File: config.mk
export PLATFORM = asap7
export DESIGN_NAME = zx_keyboard
export DESIGN_NICKNAME = d
export VERILOG_FILES = /design/src/rtl/zx_kbd_pkg.sv /design/src/rtl/ps2_rx.sv /design/src/rtl/zx_keyboard.sv
export SDC_FILE = /design/constraint.sdc
export NUM_CORES = 1
export LEC_CHECK = 0
export BUFFER_PORTS_ARGS = -buffer_cell BUFx2_ASAP7_75t_R
export CAP_MARGIN = 25
export CORE_UTILIZATION = 55
export CORNER = BC
export DETAILED_ROUTE_END_ITERATION = 6
export GPL_ROUTABILITY_DRIVEN = 0
export PLACE_DENSITY_LB_ADDON = 0.15
export SYNTH_ARGS = -nofsm -noshare
export SYNTH_HDL_FRONTEND = slang
export SYNTH_SLANG_ARGS = --single-unit
File: constraint.sdc
# times in ps, capacitances in fF
create_clock -name clk_vram -period 420 [get_ports clk_vram]
set_input_delay 63 -clock clk_vram [delete_from_list [all_inputs] [get_ports clk_vram]]
set_output_delay 63 -clock clk_vram [all_outputs]
set_load 1 [all_outputs]
File: src/rtl/zx_kbd_pkg.sv
// Shared definitions for the ZX Spectrum PS/2 keyboard front end:
// matrix geometry, scancodes, FSM state types and the scancode lookup.
package zx_kbd_pkg;

    localparam int NUM_ROWS  = 8;
    localparam int NUM_COLS  = 5;
    localparam int NUM_KEYS  = NUM_ROWS * NUM_COLS;
    localparam int NUM_FLAGS = 7;

    // Key index is row*5+col; anything at or above NUM_KEYS means "no key".
    typedef logic [5:0] key_idx_t;
    localparam key_idx_t KEY_NONE = 6'h3F;

    localparam key_idx_t K_CAPS  = 6'd0;
    localparam key_idx_t K_5     = 6'd19;
    localparam key_idx_t K_0     = 6'd20;
    localparam key_idx_t K_8     = 6'd22;
    localparam key_idx_t K_7     = 6'd23;
    localparam key_idx_t K_6     = 6'd24;
    localparam key_idx_t K_SPACE = 6'd35;
    localparam key_idx_t K_SYM   = 6'd36;

    localparam logic [7:0] SC_BREAK  = 8'hF0;
    localparam logic [7:0] SC_EXT    = 8'hE0;
    localparam logic [7:0] SC_PAUSE  = 8'hE1;
    localparam logic [7:0] SC_LSHIFT = 8'h12;
    localparam logic [7:0] SC_RSHIFT = 8'h59;
    localparam logic [7:0] SC_CTRL   = 8'h14;
    localparam logic [7:0] SC_ENTER  = 8'h5A;
    localparam logic [7:0] SC_SPACE  = 8'h29;
    localparam logic [7:0] SC_BKSP   = 8'h66;
    localparam logic [7:0] SC_ESC    = 8'h76;
    localparam logic [7:0] SC_F12    = 8'h07;
    localparam logic [7:0] SC_LEFT   = 8'h6B;
    localparam logic [7:0] SC_DOWN   = 8'h72;
    localparam logic [7:0] SC_UP     = 8'h75;
    localparam logic [7:0] SC_RIGHT  = 8'h74;

    // Keys that press two matrix keys at once, plus F12 which drives reset_req.
    typedef enum logic [2:0] {
        CF_BKSP, CF_LEFT, CF_DOWN, CF_UP, CF_RIGHT, CF_ESC, CF_F12, CF_NONE
    } comp_flag_e;

    typedef enum logic [1:0] {RX_IDLE, RX_DATA, RX_PARITY, RX_STOP} rx_state_e;

    typedef enum logic [2:0] {
        DEC_IDLE, DEC_BRK, DEC_EXT, DEC_EXT_BRK, DEC_SKIP
    } dec_state_e;

    function automatic key_idx_t key_idx(input int row, input int col);
        return key_idx_t'(row * NUM_COLS + col);
    endfunction

    // Direct scancode to matrix key; extended codes only map right Ctrl.
    function automatic key_idx_t scan_to_key(input logic [7:0] code, input logic ext);
        key_idx_t k;
        k = KEY_NONE;
        if (ext) begin
            if (code == SC_CTRL) k = K_SYM;
        end else begin
            case (code)
                SC_LSHIFT, SC_RSHIFT: k = K_CAPS;
                8'h1A: k = key_idx(0, 1);  8'h22: k = key_idx(0, 2);
                8'h21: k = key_idx(0, 3);  8'h2A: k = key_idx(0, 4);
                8'h1C: k = key_idx(1, 0);  8'h1B: k = key_idx(1, 1);
                8'h23: k = key_idx(1, 2);  8'h2B: k = key_idx(1, 3);
                8'h34: k = key_idx(1, 4);
                8'h15: k = key_idx(2, 0);  8'h1D: k = key_idx(2, 1);
                8'h24: k = key_idx(2, 2);  8'h2D: k = key_idx(2, 3);
                8'h2C: k = key_idx(2, 4);
                8'h16: k = key_idx(3, 0);  8'h1E: k = key_idx(3, 1);
                8'h26: k = key_idx(3, 2);  8'h25: k = key_idx(3, 3);
                8'h2E: k = K_5;
                8'h45: k = K_0;            8'h46: k = key_idx(4, 1);
                8'h3E: k = K_8;            8'h3D: k = K_7;
                8'h36: k = K_6;
                8'h4D: k = key_idx(5, 0);  8'h44: k = key_idx(5, 1);
                8'h43: k = key_idx(5, 2);  8'h3C: k = key_idx(5, 3);
                8'h35: k = key_idx(5, 4);
                SC_ENTER: k = key_idx(6, 0);
                8'h4B: k = key_idx(6, 1);  8'h42: k = key_idx(6, 2);
                8'h3B: k = key_idx(6, 3);  8'h33: k = key_idx(6, 4);
                SC_SPACE: k = K_SPACE;
                SC_CTRL: k = K_SYM;
                8'h3A: k = key_idx(7, 2);  8'h31: k = key_idx(7, 3);
                8'h32: k = key_idx(7, 4);
                default: k = KEY_NONE;
            endcase
        end
        return k;
    endfunction

    // Scancode to composite flag; cursor keys need the E0 prefix.
    function automatic comp_flag_e scan_to_flag(input logic [7:0] code, input logic ext);
        comp_flag_e f;
        f = CF_NONE;
        if (ext) begin
            case (code)
                SC_LEFT:  f = CF_LEFT;
                SC_DOWN:  f = CF_DOWN;
                SC_UP:    f = CF_UP;
                SC_RIGHT: f = CF_RIGHT;
                default:  f = CF_NONE;
            endcase
        end else begin
            case (code)
                SC_BKSP: f = CF_BKSP;
                SC_ESC:  f = CF_ESC;
                SC_F12:  f = CF_F12;
                default: f = CF_NONE;
            endcase
        end
        return f;
    endfunction

endpackage

File: src/rtl/ps2_rx.sv
// PS/2 byte receiver: synchronises and de-glitches the pins, shifts in
// 11-bit frames on filtered falling clock edges and flags framing errors.
module ps2_rx
    import zx_kbd_pkg::*;
#(
    parameter int FILTER  = 8,
    parameter int TIMEOUT = 20000
) (
    input  logic       clk_vram,
    input  logic       reset,
    input  logic       ps2_clk,
    input  logic       ps2_dat,
    output logic       byte_valid,
    output logic [7:0] data,
    output logic       frame_err
);

    localparam int FW = (FILTER > 1) ? $clog2(FILTER) : 1;
    localparam int TW = $clog2(TIMEOUT + 1);

    logic          clk_meta, clk_sync, dat_meta, dat_sync;
    logic          clk_filt;
    logic [FW-1:0] filt_cnt;
    logic          fall;

    rx_state_e     state, state_n;
    logic [7:0]    shift, shift_n;
    logic [2:0]    bit_cnt, bit_cnt_n;
    logic          par_ok, par_ok_n;
    logic [TW-1:0] tmo, tmo_n;
    logic          valid_n, err_n;

    // Two-flop synchronisers; idle PS/2 lines are high.
    always_ff @(posedge clk_vram) begin
        if (reset) begin
            clk_meta <= 1'b1;
            clk_sync <= 1'b1;
            dat_meta <= 1'b1;
            dat_sync <= 1'b1;
        end else begin
            clk_meta <= ps2_clk;
            clk_sync <= clk_meta;
            dat_meta <= ps2_dat;
            dat_sync <= dat_meta;
        end
    end

    // Accept a clock level change only after FILTER consecutive differing samples.
    always_ff @(posedge clk_vram) begin
        if (reset) begin
            clk_filt <= 1'b1;
            filt_cnt <= '0;
        end else if (clk_sync == clk_filt) begin
            filt_cnt <= '0;
        end else if (filt_cnt == FW'(FILTER - 1)) begin
            clk_filt <= clk_sync;
            filt_cnt <= '0;
        end else begin
            filt_cnt <= filt_cnt + 1'b1;
        end
    end

    assign fall = clk_filt && !clk_sync && (filt_cnt == FW'(FILTER - 1));
    assign data = shift;

    // Receiver state register and one-cycle result pulses.
    always_ff @(posedge clk_vram) begin
        if (reset) begin
            state      <= RX_IDLE;
            shift      <= '0;
            bit_cnt    <= '0;
            par_ok     <= 1'b0;
            tmo        <= '0;
            byte_valid <= 1'b0;
            frame_err  <= 1'b0;
        end else begin
            state      <= state_n;
            shift      <= shift_n;
            bit_cnt    <= bit_cnt_n;
            par_ok     <= par_ok_n;
            tmo        <= tmo_n;
            byte_valid <= valid_n;
            frame_err  <= err_n;
        end
    end

    // Frame sequencing; parity verdict is held until the stop bit so one bad frame gives one error.
    always_comb begin
        state_n   = state;
        shift_n   = shift;
        bit_cnt_n = bit_cnt;
        par_ok_n  = par_ok;
        tmo_n     = (state == RX_IDLE) ? '0 : tmo + 1'b1;
        valid_n   = 1'b0;
        err_n     = 1'b0;
        if (fall) begin
            tmo_n = '0;
            case (state)
                RX_IDLE: begin
                    if (dat_sync) begin
                        err_n = 1'b1;
                    end else begin
                        state_n   = RX_DATA;
                        bit_cnt_n = '0;
                    end
                end
                RX_DATA: begin
                    shift_n   = {dat_sync, shift[7:1]};
                    bit_cnt_n = bit_cnt + 1'b1;
                    if (bit_cnt == 3'd7) state_n = RX_PARITY;
                end
                RX_PARITY: begin
                    par_ok_n = (^shift) ^ dat_sync;
                    state_n  = RX_STOP;
                end
                default: begin
                    state_n = RX_IDLE;
                    if (!dat_sync || !par_ok) err_n = 1'b1;
                    else                      valid_n = 1'b1;
                end
            endcase
        end else if (state != RX_IDLE && tmo == TW'(TIMEOUT - 1)) begin
            state_n = RX_IDLE;
            tmo_n   = '0;
            err_n   = 1'b1;
        end
    end

endmodule

File: src/rtl/zx_keyboard.sv
// PS/2 keyboard to ZX Spectrum key matrix, answering half-row reads on port 0xFE.
module zx_keyboard
    import zx_kbd_pkg::*;
#(
    parameter int FILTER  = 8,
    parameter int TIMEOUT = 20000
) (
    input  logic       clk_vram,
    input  logic       reset,
    input  logic       PS2_CLK,
    input  logic       PS2_DAT,
    input  logic [7:0] A_hi,
    output logic [4:0] key_row,
    output logic       pressed,
    output logic       reset_req,
    output logic       frame_err
);

    logic                 byte_valid;
    logic [7:0]           rx_byte;
    dec_state_e           dec, dec_n;
    logic [2:0]           skip_cnt, skip_n;
    logic                 apply, brk, ext;
    key_idx_t             key_hit;
    logic [2:0]           flag_code;
    logic [NUM_KEYS-1:0]  direct, eff;
    logic [NUM_FLAGS-1:0] flags;
    logic [4:0]           row_acc;

    ps2_rx #(.FILTER(FILTER), .TIMEOUT(TIMEOUT)) u_rx (
        .clk_vram   (clk_vram),
        .reset      (reset),
        .ps2_clk    (PS2_CLK),
        .ps2_dat    (PS2_DAT),
        .byte_valid (byte_valid),
        .data       (rx_byte),
        .frame_err  (frame_err)
    );

    assign key_hit   = scan_to_key(rx_byte, ext);
    assign flag_code = scan_to_flag(rx_byte, ext);

    // Prefix decoder state and Pause-sequence skip counter.
    always_ff @(posedge clk_vram) begin
        if (reset) begin
            dec      <= DEC_IDLE;
            skip_cnt <= '0;
        end else begin
            dec      <= dec_n;
            skip_cnt <= skip_n;
        end
    end

    // Track F0/E0 prefixes, swallow the Pause tail, and decide when a byte is a make or break.
    always_comb begin
        dec_n  = dec;
        skip_n = skip_cnt;
        apply  = 1'b0;
        brk    = (dec == DEC_BRK) || (dec == DEC_EXT_BRK);
        ext    = (dec == DEC_EXT) || (dec == DEC_EXT_BRK);
        if (byte_valid) begin
            if (dec == DEC_SKIP) begin
                skip_n = skip_cnt - 1'b1;
                if (skip_cnt == 3'd1) dec_n = DEC_IDLE;
            end else if (rx_byte == SC_PAUSE) begin
                dec_n  = DEC_SKIP;
                skip_n = 3'd7;
            end else if (rx_byte == SC_BREAK && dec == DEC_IDLE) begin
                dec_n = DEC_BRK;
            end else if (rx_byte == SC_BREAK && dec == DEC_EXT) begin
                dec_n = DEC_EXT_BRK;
            end else if (rx_byte == SC_EXT && dec == DEC_IDLE) begin
                dec_n = DEC_EXT;
            end else begin
                apply = 1'b1;
                dec_n = DEC_IDLE;
            end
        end
    end

    // Direct key bits and composite flags; repeated makes just rewrite the same 1.
    always_ff @(posedge clk_vram) begin
        if (reset) begin
            direct <= '0;
            flags  <= '0;
        end else if (apply) begin
            for (int i = 0; i < NUM_KEYS; i++)
                if (key_hit == key_idx_t'(i)) direct[i] <= !brk;
            for (int i = 0; i < NUM_FLAGS; i++)
                if (flag_code == 3'(i)) flags[i] <= !brk;
        end
    end

    // Effective matrix: composite keys OR their pair into the direct bits.
    always_comb begin
        eff = direct;
        if (flags[CF_BKSP])  begin eff[K_CAPS] = 1'b1; eff[K_0]     = 1'b1; end
        if (flags[CF_LEFT])  begin eff[K_CAPS] = 1'b1; eff[K_5]     = 1'b1; end
        if (flags[CF_DOWN])  begin eff[K_CAPS] = 1'b1; eff[K_6]     = 1'b1; end
        if (flags[CF_UP])    begin eff[K_CAPS] = 1'b1; eff[K_7]     = 1'b1; end
        if (flags[CF_RIGHT]) begin eff[K_CAPS] = 1'b1; eff[K_8]     = 1'b1; end
        if (flags[CF_ESC])   begin eff[K_CAPS] = 1'b1; eff[K_SPACE] = 1'b1; end
    end

    // Half-row read: every selected row contributes, result is active-low.
    always_comb begin
        row_acc = '0;
        for (int r = 0; r < NUM_ROWS; r++)
            if (!A_hi[r]) row_acc = row_acc | eff[r*NUM_COLS +: NUM_COLS];
        key_row = ~row_acc;
    end

    // Registered status outputs.
    always_ff @(posedge clk_vram) begin
        if (reset) begin
            pressed   <= 1'b0;
            reset_req <= 1'b0;
        end else begin
            pressed   <= |eff;
            reset_req <= flags[CF_F12];
        end
    end

endmodule

---- Word level (Yosys, flattened, before mapping) ----
Memories as Yosys holds them, arrays and structs flattened. A register that Yosys moved wholly into a read port is not among the register bits.
Index checks and enable logic that the tools add are counted.
operators by class
  bitwise operators ....................... 11
  mux-type cells .......................... 55
  add/subtract/negate cells ............... 4
  eq/ne operators ......................... 71
  reduce and logical (&&, ||, !) cells .... 81
operators with widths
  cell                     count
  $reduce_and A2 Y1        52
  $eq A6 B5 Y1 const B     16
  $eq A6 B4 Y1 const B     8
  $eq A6 B6 Y1 const B     8
  $eq A8 B7 Y1 const B     6
  $mux W5                  9
  $reduce_or A40 Y1        1
  $or A5 B5 Y5             7
  $eq A6 B3 Y1 const B     4
  $eq A8 B8 Y1 const B     3
  $mux W1                  23
  $mux W3                  7
  $eq A3 B3 Y1 const B     6
  $add A15 B1 Y15 const B  1
  $eq A15 B15 Y1 const B   1
  $mux W2                  7
  $mux W7                  2
  $eq A3 B2 Y1 const B     4
  $eq A6 B2 Y1 const B     2
  $mux W6                  2
  $pmux W3 S4              1
  $eq A3 B1 Y1 const B     3
  $pmux W3 S3              1
  $eq A8 B3 Y1 const B     1
  other kinds (29)         47
storage, ports and cells
  input bits .............................. 12
  output and inout bits ................... 8
  word-level logic and storage cells ...... 287
  register bits ........................... 94
  bits in read-only memories .............. 768
  memories ................................ 1
memory list
  name             depth  width  read ports  clocked after Yosys merged registers in  write ports  RTL line          RTL
  (no name shown)  128    6      1           1                                        0            zx_kbd_pkg.sv:61  case (code)

---- Logic depth before layout (Yosys ltp) ----
Gate-level depths: netlist of run 1.
  depth after elaboration ................. 22
  depth in mapped cells ................... 11

---- By module ----
Synthesis of run 1 repeated with hierarchy kept, for this count alone.
second synthesis, totals
  cell total of the unflattened synthesis .. 688
  area, all modules ....................... 88.151 um2
by module, submodules not included
  module       area each (um2)  seq. area each (um2)  instances  cells each
  zx_keyboard  62.096           16.038                1          499
  ps2_rx       26.054           11.372                1          189

---- Worst setup path after synthesis of run 1 ----
OpenSTA, ideal clock, no wires.
  path kind ............................... register to register
  start ................................... reg u_rx.filt_cnt[0]
  end ..................................... reg with a tool-made name
  data arrival time ....................... 252.7 ps
  setup slack ............................. 152.1 ps
  library setup time ...................... 15.3 ps
  data required time ...................... 404.7 ps
  cell stages (with the launch flop) ...... 10
  cells stage by stage .................... DFFHQNx1 > OR3x1 > OR5x1 > BUFx6f > BUFx12f > OR3x1 > OA211x2 > AO221x1 > AOI21x1 > AO32x2
RTL lines
  item                    RTL line      RTL
  from (decl)             ps2_rx.sv:23  logic [FW-1:0] filt_cnt;
  from (signal assigned)  ps2_rx.sv:59  filt_cnt <= filt_cnt + 1'b1;

==> results by group, run 1 <==
Run status
  – Outcome: complete, no violations

Synthesis
  – Synth area leaders: DFFHQNx1, AND3x1, AOI21x1
  – Yosys cell types: 43
  – Mapped Nets: 734
  – Cells after Synth: 722
  – Async SR Flop Fraction: 0
  – Avg Cell Area, Syn: 0.125 um2
  – Mapped cell area: 90.1 um2
  – Commonest cells post-synth: DFFHQNx1, AND3x1, NAND2x1
  – Post-synth top area cell: DFFHQNx1
  – Count leader, synth: DFFHQNx1
  – Synth top area share: 0.324
  – Commonest register cell after synthesis: DFFHQNx1
  – Post-synthesis sequential area ratio: 0.324
  – Synth Register Bits: 100
  – Yosys warnings: 1

Global route
  – Global route total overflow: 0
  – Global-route wire length before repair: 2970 um
  – Largest net degree at the start of global routing: 55
  – Total GRT Usage: 0.106
  – Number of global-route vias before repair: 6102

Worst setup path
  – CP max stage delay: 73 ps
  – Startpoint types: register
  – Max stage delay cell, worst path: OR5x1
  – CP Data Required Time: 463 ps
  – Worst setup EP type: register
  – CP Buf/Inv Count: 1
  – Crit-path max FO: 18
  – Cell family with most CP delay: simple AND/OR/NAND/NOR gates
  – CP Launch Point: u_rx.filt_cnt[0]
  – Arr. time, crit path: 371 ps
  – Critical-path cell list: OR3x1 > OR5x1 > NAND2x1 > AND2x2 > INVx2 > AO32x1 > AOI22x1 > AO32x2
  – Reg-to-reg critical path startpoint: u_rx.filt_cnt[0]
  – Crit Path Category: reg2reg

Layout
  – Area of the multi-input gates: 55.2 um2
  – Nets@finish: 727
  – FF+latch area: 29.2 um2
  – FILL cells: 833
  – Share of cells above drive strength 1: 0.256
  – Util after Layout: 0.574
  – Area delta synth->final: 3.01%
  – Diode count: 0

Timing
  – Final Cycle Share: 0.781
  – Final Setup Violations: 0
  – Setup TNS: 0 ps
  – Worst clock skew: 4.89 ps
  – Fin. max-slew vios: 0
  – Slew @ Worst Pin: 218 ps
  – RSZ-0062 raised after global routing: false
  – Final hold violations: 0
  – Tmin final: 328 ps
  – Rel. slew slack: 0.318
  – Max Freq: 3.05 GHz

Power and ir drop
  – Maximum vdd drop: 2560 uV
  – Final Power: 0.000569 W
  – Pwr per Cell Area: 6130 nW/um2
  – LEAKAGE: 61.8 nW

Clock network
  – CTS max path bufs: 2
  – CTS Root Buffer Type: BUFx4
  – CTS Buf Count: 9
  – CTS tree: built
  – Worst-Skew Late Latency: 52 ps
  – Post-CTS Setup Bufs: 0
  – CTS hold repair buffers: 0
  – Clock-pin slew of the registers on the worst-case setup and hold paths: 24 ps
  – Resized cells post-CTS: 0
  – Clk sinks: 100
  – H-tree depth: 3

Route
  – Vias/cell: 8.25
  – WL/cell: 2.28 um
  – Router iterations before antenna repair: 4
  – Drt total wl: 1860 um
  – ANT nets after route: 0
  – DR vias: 6715
  – Initial drt markers: 257
  – DRC: 0

Floorplanning
  – Die footprint: 219 um2
  – Ports: 20
  – Initial core utilization: 0.557
  – Die Height: 14.8 um
  – FP Rows: 47
  – DIE WIDTH: 14.8 um
  – Core area: 162 um2

Placement
  – PortBufs: 19
  – DP Wirelength: 1390 um

Min path
  – HP Start: PS2_DAT
  – Worst hold path type: in2reg

Run
  – # Max-Cap Violations: 0
-- metal layers --
metal | track usage | wire (um)
M4 | 0.0242 | 142
M3 | 0.236 | 1000
M5 | 0.0259 | 42
M2 | 0.222 | 659
M7 | 0.00294 | 6
M6 | 0 | 0
-- area by class of cell --
type | count | area share
multi-input combinational | 530 | 0.595
sequential | 100 | 0.314
tap | 94 | 0.0295
inverter | 51 | 0.0261
timing repair buffer | 23 | 0.0187
clock buffer | 11 | 0.0124
clock inverter | 5 | 0.00456
-- registers in the layout, indices dropped and copies added, names as in the netlist, 2 cells and up, named ones only --
| register | flops |
|---|---|
| direct | 40 |
| u_rx.tmo | 15 |
| u_rx.data | 8 |
| flags | 7 |
| dec | 3 |
| skip_cnt | 3 |
| u_rx.bit_cnt | 3 |
| u_rx.filt_cnt | 3 |
| u_rx.state | 2 |
-- layout by cell type (no fill, tap or decap), types with 19 or more instances in the layout --
cell | Yosys | layout
AND2x2 | 28 | 28
AND3x1 | 80 | 80
OR3x1 | 42 | 42
AND4x1 | 33 | 33
INVx1 | 43 | 43
BUFx2 | 37 | 19
DFFHQNx1 | 100 | 100
NAND2x1 | 44 | 44
OAI21x1 | 25 | 25
OA21x2 | 37 | 37
OR4x1 | 21 | 21
AOI21x1 | 40 | 40
AO21x1 | 33 | 33
NOR2x1 | 28 | 28
-- cells by family (layout without fill, tap and decap cells) --
family          Yosys count  in the layout  synth area share
simple gates            318            318             0.330
compound gates          198            198             0.258
flops                   100            100             0.324
buf+inv                  92             90            0.0639
xor+xnor                 14             14            0.0249
-- final timing paths --
kind / end / slack [ps] / cells past startpoint
setup / recovery: register / 92 / 8
hold reg to reg: u_rx.clk_sync / 32 / 1
hold / removal: u_rx.dat_meta / 25 / 2
setup reg to reg: register / 92 / 8
-- worst register-to-register path, delay by kind of cell (launching register included) --
family                 cells  stage delay [ps]
AOI/OAI and AO/OA          3               62
and+or+nand+nor            4              182
buffers and inverters      1               22
DFF                        1               55
-- metrics by stage --
| step | cells | area [um2] | hold WS [ps] | setup WS [ps] |
|---|---|---|---|---|
| 2_1_floorplan | 722 | 90.1 | 30.4 | 152 |
| 3_3_place_gp | 798 | 91.2 | 30.9 | 102 |
| 3_5_place_dp | 798 | 91.2 | 31.1 | 95.0 |
| 4_1_cts | 814 | 92.8 | 23.4 | 95.7 |
| 5_1_grt | 814 | 92.8 | 22.0 | 85.2 |
| 6_report | 814 | 92.8 | 24.8 | 92.0 |
-- where the power goes --
part	total [W]	internal (W)	switching (W)	leakage [nW]
Combinational	0.0000128	0.00000370	0.00000903	44.5
Sequential	0.000357	0.000356	0.000000913	16.1
Clock	0.000199	0.0000708	0.000128	1.17
Total	0.000569	0.000431	0.000138	61.8
Power figures use the tool's default switching activity.
==> run 2: changes to the inputs <==
--- a/config.mk
+++ b/config.mk
@@ -5,6 +5,7 @@
 export SDC_FILE = /design/constraint.sdc
 export NUM_CORES = 1
 export LEC_CHECK = 0
+export ABC_AREA = 1
 export BUFFER_PORTS_ARGS = -buffer_cell BUFx2_ASAP7_75t_R
 export CAP_MARGIN = 25
 export CORE_UTILIZATION = 55
==> constraint.sdc (replaced) <==
# times in ps, capacitances in fF
create_clock -name clk_vram -period 270 [get_ports clk_vram]
set_input_delay 40.5 -clock clk_vram [delete_from_list [all_inputs] [get_ports clk_vram]]
set_output_delay 40.5 -clock clk_vram [all_outputs]
set_load 1 [all_outputs]
==> results by group, run 2 <==
Synthesis
  – Synth top area share: 0.304
  – Synth Register Bits: 100
  – Compound-cell area share of the yosys netlist: 0.267
  – Yosys cell types: 37
  – Xor/xnor share of the synthesized area: 0.0167
  – Post-synthesis simple-gate area fraction: 0.332
  – Cells after Synth: 778
  – Largest family of logic cells by synthesized area: simple AND/OR/NAND/NOR gates
  – Yosys warnings: 1
  – Mapped cell area: 95.9 um2
  – Async SR Flop Fraction: 0
  – Commonest cells post-synth: DFFHQNx1, AOI21x1, INVx1
  – Mapped Nets: 790
  – Adder-cell share of the synthesized area: 0
  – Post-synthesis sequential area ratio: 0.304
  – Synth area leaders: DFFHQNx1, AOI21x1, NAND3x1
  – Avg Cell Area, Syn: 0.123 um2
  – Count leader, synth: DFFHQNx1
  – Post-synth top area cell: DFFHQNx1
  – Commonest register cell after synthesis: DFFHQNx1

Layout
  – Largest register by flop count: direct
  – Number of flip-flops under the largest register name: 40
  – Area delta synth->final: 7.37%
  – Most common cell after layout, fill and taps aside: DFFHQNx1
  – FILL cells: 907
  – Most frequent cells in the layout: DFFHQNx1, AOI21x1, INVx1, AO21x1, NAND2x1
  – Non-Filler Instances: 905
  – Diode count: 0
  – Share of cells above drive strength 1: 0.216
  – Nets@finish: 816

Worst setup path
  – Reg2Reg Depth: 11
  – FF-to-FF setup slack: 11 ps
  – Arr. time, crit path: 300 ps
  – Crit-path max FO: 14
  – CP Data Required Time: 311 ps
  – Worst setup EP type: register
  – CP max stage delay: 51 ps
  – Crit Path Category: reg2reg
  – Most used cell, CP: AOI21x1
  – Reg-to-reg critical path startpoint: u_rx.filt_cnt[2]
  – CP Buf/Inv Count: 2
  – Cell family with most CP delay: simple AND/OR/NAND/NOR gates
  – Startpoint types: register
  – Max stage delay cell, worst path: DFFHQNx2
  – Critical-path cell list: NOR3x2 > NAND3x2 > BUFx6f > AOI21x1 > NAND2x2 > BUFx6f > NOR2x1 > NAND2x1 > AOI21x1 > OR3x1 > AOI21x1

Timing
  – Rel. slew slack: 0.326
  – Setup TNS: 0 ps
  – Fin. max-slew vios: 0
  – Final Setup Violations: 0
  – Slew @ Worst Pin: 216 ps
  – Tmin final: 259 ps
  – Worst clock skew: 5.25 ps
  – Final hold violations: 0
  – Final Cycle Share: 0.961
  – Hold WS: 12.4 ps
  – Max Freq: 3.85 GHz
  – Fin worst setup slack: 10.5 ps

Global route
  – Global-route wire length before repair: 2930 um
  – Number of global-route vias before repair: 6190
  – Global route total overflow: 0
  – Largest net degree at the start of global routing: 59
  – Total GRT Usage: 0.0960

Floorplanning
  – Ports: 20
  – DIE WIDTH: 15.2 um
  – Die Height: 15.2 um
  – FP Rows: 48
  – Core area: 171 um2
  – Initial core utilization: 0.562
  – Die footprint: 231 um2

Power and ir drop
  – Final Power: 0.000967 W
  – Maximum vdd drop: 3310 uV
  – Pwr per Cell Area: 9390 nW/um2
  – LEAKAGE: 69.1 nW

Clock network
  – CTS max path bufs: 2
  – CTS Root Buffer Type: BUFx4
  – Clk sinks: 100
  – H-tree depth: 3
  – Clock-pin slew of the registers on the worst-case setup and hold paths: 25 ps
  – CTS tree: built
  – Worst-Skew Late Latency: 51 ps
  – CTS Buf Count: 9

Placement
  – PortBufs: 19
  – Pre-CTS setup slack: -3.11 ps
  – DP Wirelength: 1360 um
  – Cell total after placement: 880

Route
  – DRC: 0
  – ANT nets after route: 0
  – Vias/cell: 7.32
  – Initial drt markers: 168
  – Drt total wl: 1750 um
  – WL/cell: 1.93 um
  – DR vias: 6626
  – Router iterations before antenna repair: 4

Min path
  – Worst hold path type: in2reg
  – HP Start: PS2_CLK
  – WHS Path Cells: 3
  – Hold Path Sink: u_rx.clk_meta

Run status
  – Outcome: complete, no violations

Run
  – # Max-Cap Violations: 0
-- run 2: changes by cell type in the layout (fill, tap and decap cells not counted), sizes merged, moves of 35 or more --
cell and change:
OR3 -40, BUF +35, AO21 +43, NAND3 +47
AND3 -35, AOI21 +46
-- run 2: what timing repair did --
| item | CTS | global route |
|---|---|---|
| setup endpoints to repair | 1 | 6 |
| cloned | 0 | 0 |
| setup buffers | 1 | 6 |
| hold buffers | 1 | 1 |
| pin swaps | 1 | 3 |
| hold endpoints to repair | 1 | 1 |
| resized for setup | 1 | 7 |
-- run 2: per-stage QoR --
| step | utilization | area, um2 |
|---|---|---|
| detailed placement | 0.582 | 99.3 |
| global route | 0.603 | 103 |
| global placement | 0.582 | 99.3 |
| finish | 0.603 | 103 |
| CTS | 0.598 | 102 |
| floorplan | - | 95.9 |
-- run 2: report_power, final --
group	switching, W	total (W)	internal (W)
registers	0.000000959	0.000555	0.000555
logic	0.0000205	0.0000285	0.00000798
clock network	0.000208	0.000383	0.000176
total	0.000229	0.000967	0.000738
-- run 2: worst min-delay path, stage by stage --
cell and delay [ps]:
BUFx2 10, BUFx2 12, OR2x2 15
-- run 2: layer usage --
layer  wire length, um  part of all wire  up-vias  global-route usage
M1                   -                 -     2698                   -
M2                 710              0.41     3650               0.226
M3                 910              0.52      259               0.203
M4                 108             0.062       19              0.0151
M5                  19             0.011        0              0.0197
M6                   0                 0        0                   0
M7                   0                 0        -                   0
-- run 2: cells by family after synthesis --
kind of cell | Yosys count
AOI/OAI and AO/OA | 233
buffers and inverters | 130
xor gates and xnor gates | 10
and+or+nand+nor | 305
DFF | 100
-- run 2: final cells by class --
| cell class | count | area [um2] | area share |
|---|---|---|---|
| flip-flops and latches | 100 | 29.2 | 0.283 |
| multi-input cells | 548 | 59.3 | 0.576 |
| clock inverters | 4 | 0.816 | 0.00793 |
| repair buffers | 57 | 5.15 | 0.0500 |
| inverters | 88 | 4.01 | 0.0389 |
| well taps | 96 | 2.80 | 0.0272 |
| clock buffers | 12 | 1.71 | 0.0166 |
-- run 2: worst max-delay path by stage --
stage                                 from  slack, ps  depth (start not counted)        to
after floorplan           u_rx.filt_cnt[0]         16                         12  register
after global placement       u_rx.state[1]        0.2                         12  register
after detailed placement     u_rx.state[1]         -3                         12  register
after CTS                    u_rx.state[1]          1                         13  register
after global routing      u_rx.filt_cnt[2]      -0.07                         12  register
final                     u_rx.filt_cnt[2]         11                         11  register
==> run 3: changes to the inputs <==
--- a/config.mk
+++ b/config.mk
@@ -5,7 +5,6 @@
 export SDC_FILE = /design/constraint.sdc
 export NUM_CORES = 1
 export LEC_CHECK = 0
-export ABC_AREA = 1
 export BUFFER_PORTS_ARGS = -buffer_cell BUFx2_ASAP7_75t_R
 export CAP_MARGIN = 25
 export CORE_UTILIZATION = 55
==> results by group, run 3 (synthesis results as in run 1) <==
Clock network
  – CTS hold repair buffers: 0
  – CTS Buf Count: 9
  – CTS Root Buffer Type: BUFx4
  – Clock-pin slew of the registers on the worst-case setup and hold paths: 22 ps
  – Clk sinks: 100
  – H-tree depth: 3
  – Post-CTS Setup Bufs: 0
  – Worst-Skew Late Latency: 51 ps
  – CTS tree: built
  – Resized cells post-CTS: 0
  – CTS max path bufs: 2

Power and ir drop
  – Pwr per Cell Area: 9690 nW/um2
  – LEAKAGE: 67.9 nW
  – Maximum vdd drop: 3750 uV

Timing
  – Tmin final: 265 ps
  – RSZ-0062 raised after global routing: false
  – Slew @ Worst Pin: 113 ps
  – Worst clock skew: 3.68 ps
  – Rel. slew slack: 0.648
  – Max Freq: 3.78 GHz
  – Final Setup Violations: 0
  – Final Cycle Share: 0.981
  – Setup TNS: 0 ps
  – Fin. max-slew vios: 0
  – Final hold violations: 0

Worst setup path
  – Reg-to-reg critical path startpoint: u_rx.filt_cnt[0]
  – Arr. time, crit path: 307 ps
  – Max stage delay cell, worst path: DFFHQNx1
  – Critical-path cell list: OR3x1 > OR5x1 > BUFx6f > AND2x2 > OR3x2 > INVx3 > OA31x2 > OA21x2 > AO32x2
  – CP Data Required Time: 312 ps
  – Worst setup EP type: register
  – CP Buf/Inv Count: 2
  – CP Launch Point: u_rx.filt_cnt[0]
  – Crit-path max FO: 18
  – CP max stage delay: 41 ps
  – Startpoint types: register
  – Reg2Reg Depth: 9
  – Crit Path Category: reg2reg
  – Cell family with most CP delay: simple AND/OR/NAND/NOR gates
  – FF-to-FF setup slack: 5 ps

Min path
  – Worst hold path type: in2reg
  – Hold Path Sink: u_rx.dat_meta
  – HP Start: PS2_DAT
  – WHS Path Cells: 3

Layout
  – Share of cells above drive strength 1: 0.293
  – Final instance area: 97.1 um2
  – Nets@finish: 765
  – Number of flip-flops under the largest register name: 40
  – Most frequent cells in the layout: DFFHQNx1, AND3x1, NAND2x1, INVx1, OR3x1
  – Area delta synth->final: 7.80%
  – FF+latch area: 29.2 um2
  – Most common cell after layout, fill and taps aside: DFFHQNx1
  – Largest register by flop count: direct
  – Diode count: 0
  – FILL cells: 845
  – Non-Filler Instances: 852
  – Util after Layout: 0.601
  – Area of the multi-input gates: 55.2 um2

Global route
  – Global route total overflow: 0
  – Largest net degree at the start of global routing: 53
  – Number of global-route vias before repair: 6301
  – Total GRT Usage: 0.111
  – Global-route wire length before repair: 3100 um

Floorplanning
  – FP Rows: 47
  – Die Height: 14.8 um
  – Ports: 20
  – DIE WIDTH: 14.8 um
  – Core area: 162 um2
  – Initial core utilization: 0.557
  – Die footprint: 219 um2

Route
  – ANT nets after route: 0
  – Drt total wl: 1940 um
  – WL/cell: 2.28 um
  – Router iterations before antenna repair: 4
  – Vias/cell: 8.21
  – Initial drt markers: 211
  – DR vias: 6991
  – DRC: 0

Placement
  – Placed Instance Area: 94.8 um2
  – Cell total after placement: 834
  – PortBufs: 19
  – DP Wirelength: 1450 um

Run status
  – Outcome: complete, no violations

Run
  – # Max-Cap Violations: 0
## run 3: layout make-up
type	count	area share
clock buffers	13	0.0174
clock inverters	3	0.00510
inverters	51	0.0249
multi-input cells	530	0.568
flip-flops and latches	100	0.300
well taps	94	0.0282
repair buffers	61	0.0560
## run 3: per-layer routing
layer  part of all wire  vias up  global-route usage  routed length (um)
M7               0.0036        -             0.00321                   7
M6                    0        4                   0                   0
M5                0.014        4              0.0196                  28
M4                0.081       40              0.0260                 157
M3                 0.56      420               0.253                1090
M2                 0.34     3806               0.228                 662
M1                    -     2717                   -                   -
## run 3: how the worst max path moves through the flow
| stage | slack [ps] | end | cells after the start |
|---|---|---|---|
| floorplan | 2 | register | 9 |
| detailed placement | 8 | register | 11 |
| global route | 0.8 | register | 9 |
| global placement | 13 | register | 11 |
| finish | 5 | register | 9 |
| CTS | 11 | register | 11 |
## run 3: per-stage QoR
step / setup slack [ps] / total power, W / hold WS [ps]
CTS: 10.9 / 0.000943 / 0.438
detailed placement: 7.72 / 0.000599 / 30.9
global placement: 12.9 / 0.000599 / 31.1
finish: 5.23 / 0.000941 / 13.8
floorplan: 2.05 / 0.000592 / 30.4
global route: 0.766 / 0.000961 / 11.4
## run 3: where the power goes
part | total (W) | internal [W] | switching (W) | leakage (nW)
combinational | 0.0000214 | 0.00000675 | 0.0000146 | 50.2
clock | 0.000364 | 0.000168 | 0.000196 | 1.64
sequential | 0.000556 | 0.000554 | 0.00000117 | 16.1
## run 3: worst reg2reg max path, stage delays in order (launching register included)
cell and delay [ps]:
DFFHQNx1 41, OR3x1 30, OR5x1 38, BUFx6f 19
AND2x2 24, OR3x2 30, INVx3 13, OA31x2 24
OA21x2 17, AO32x2 21
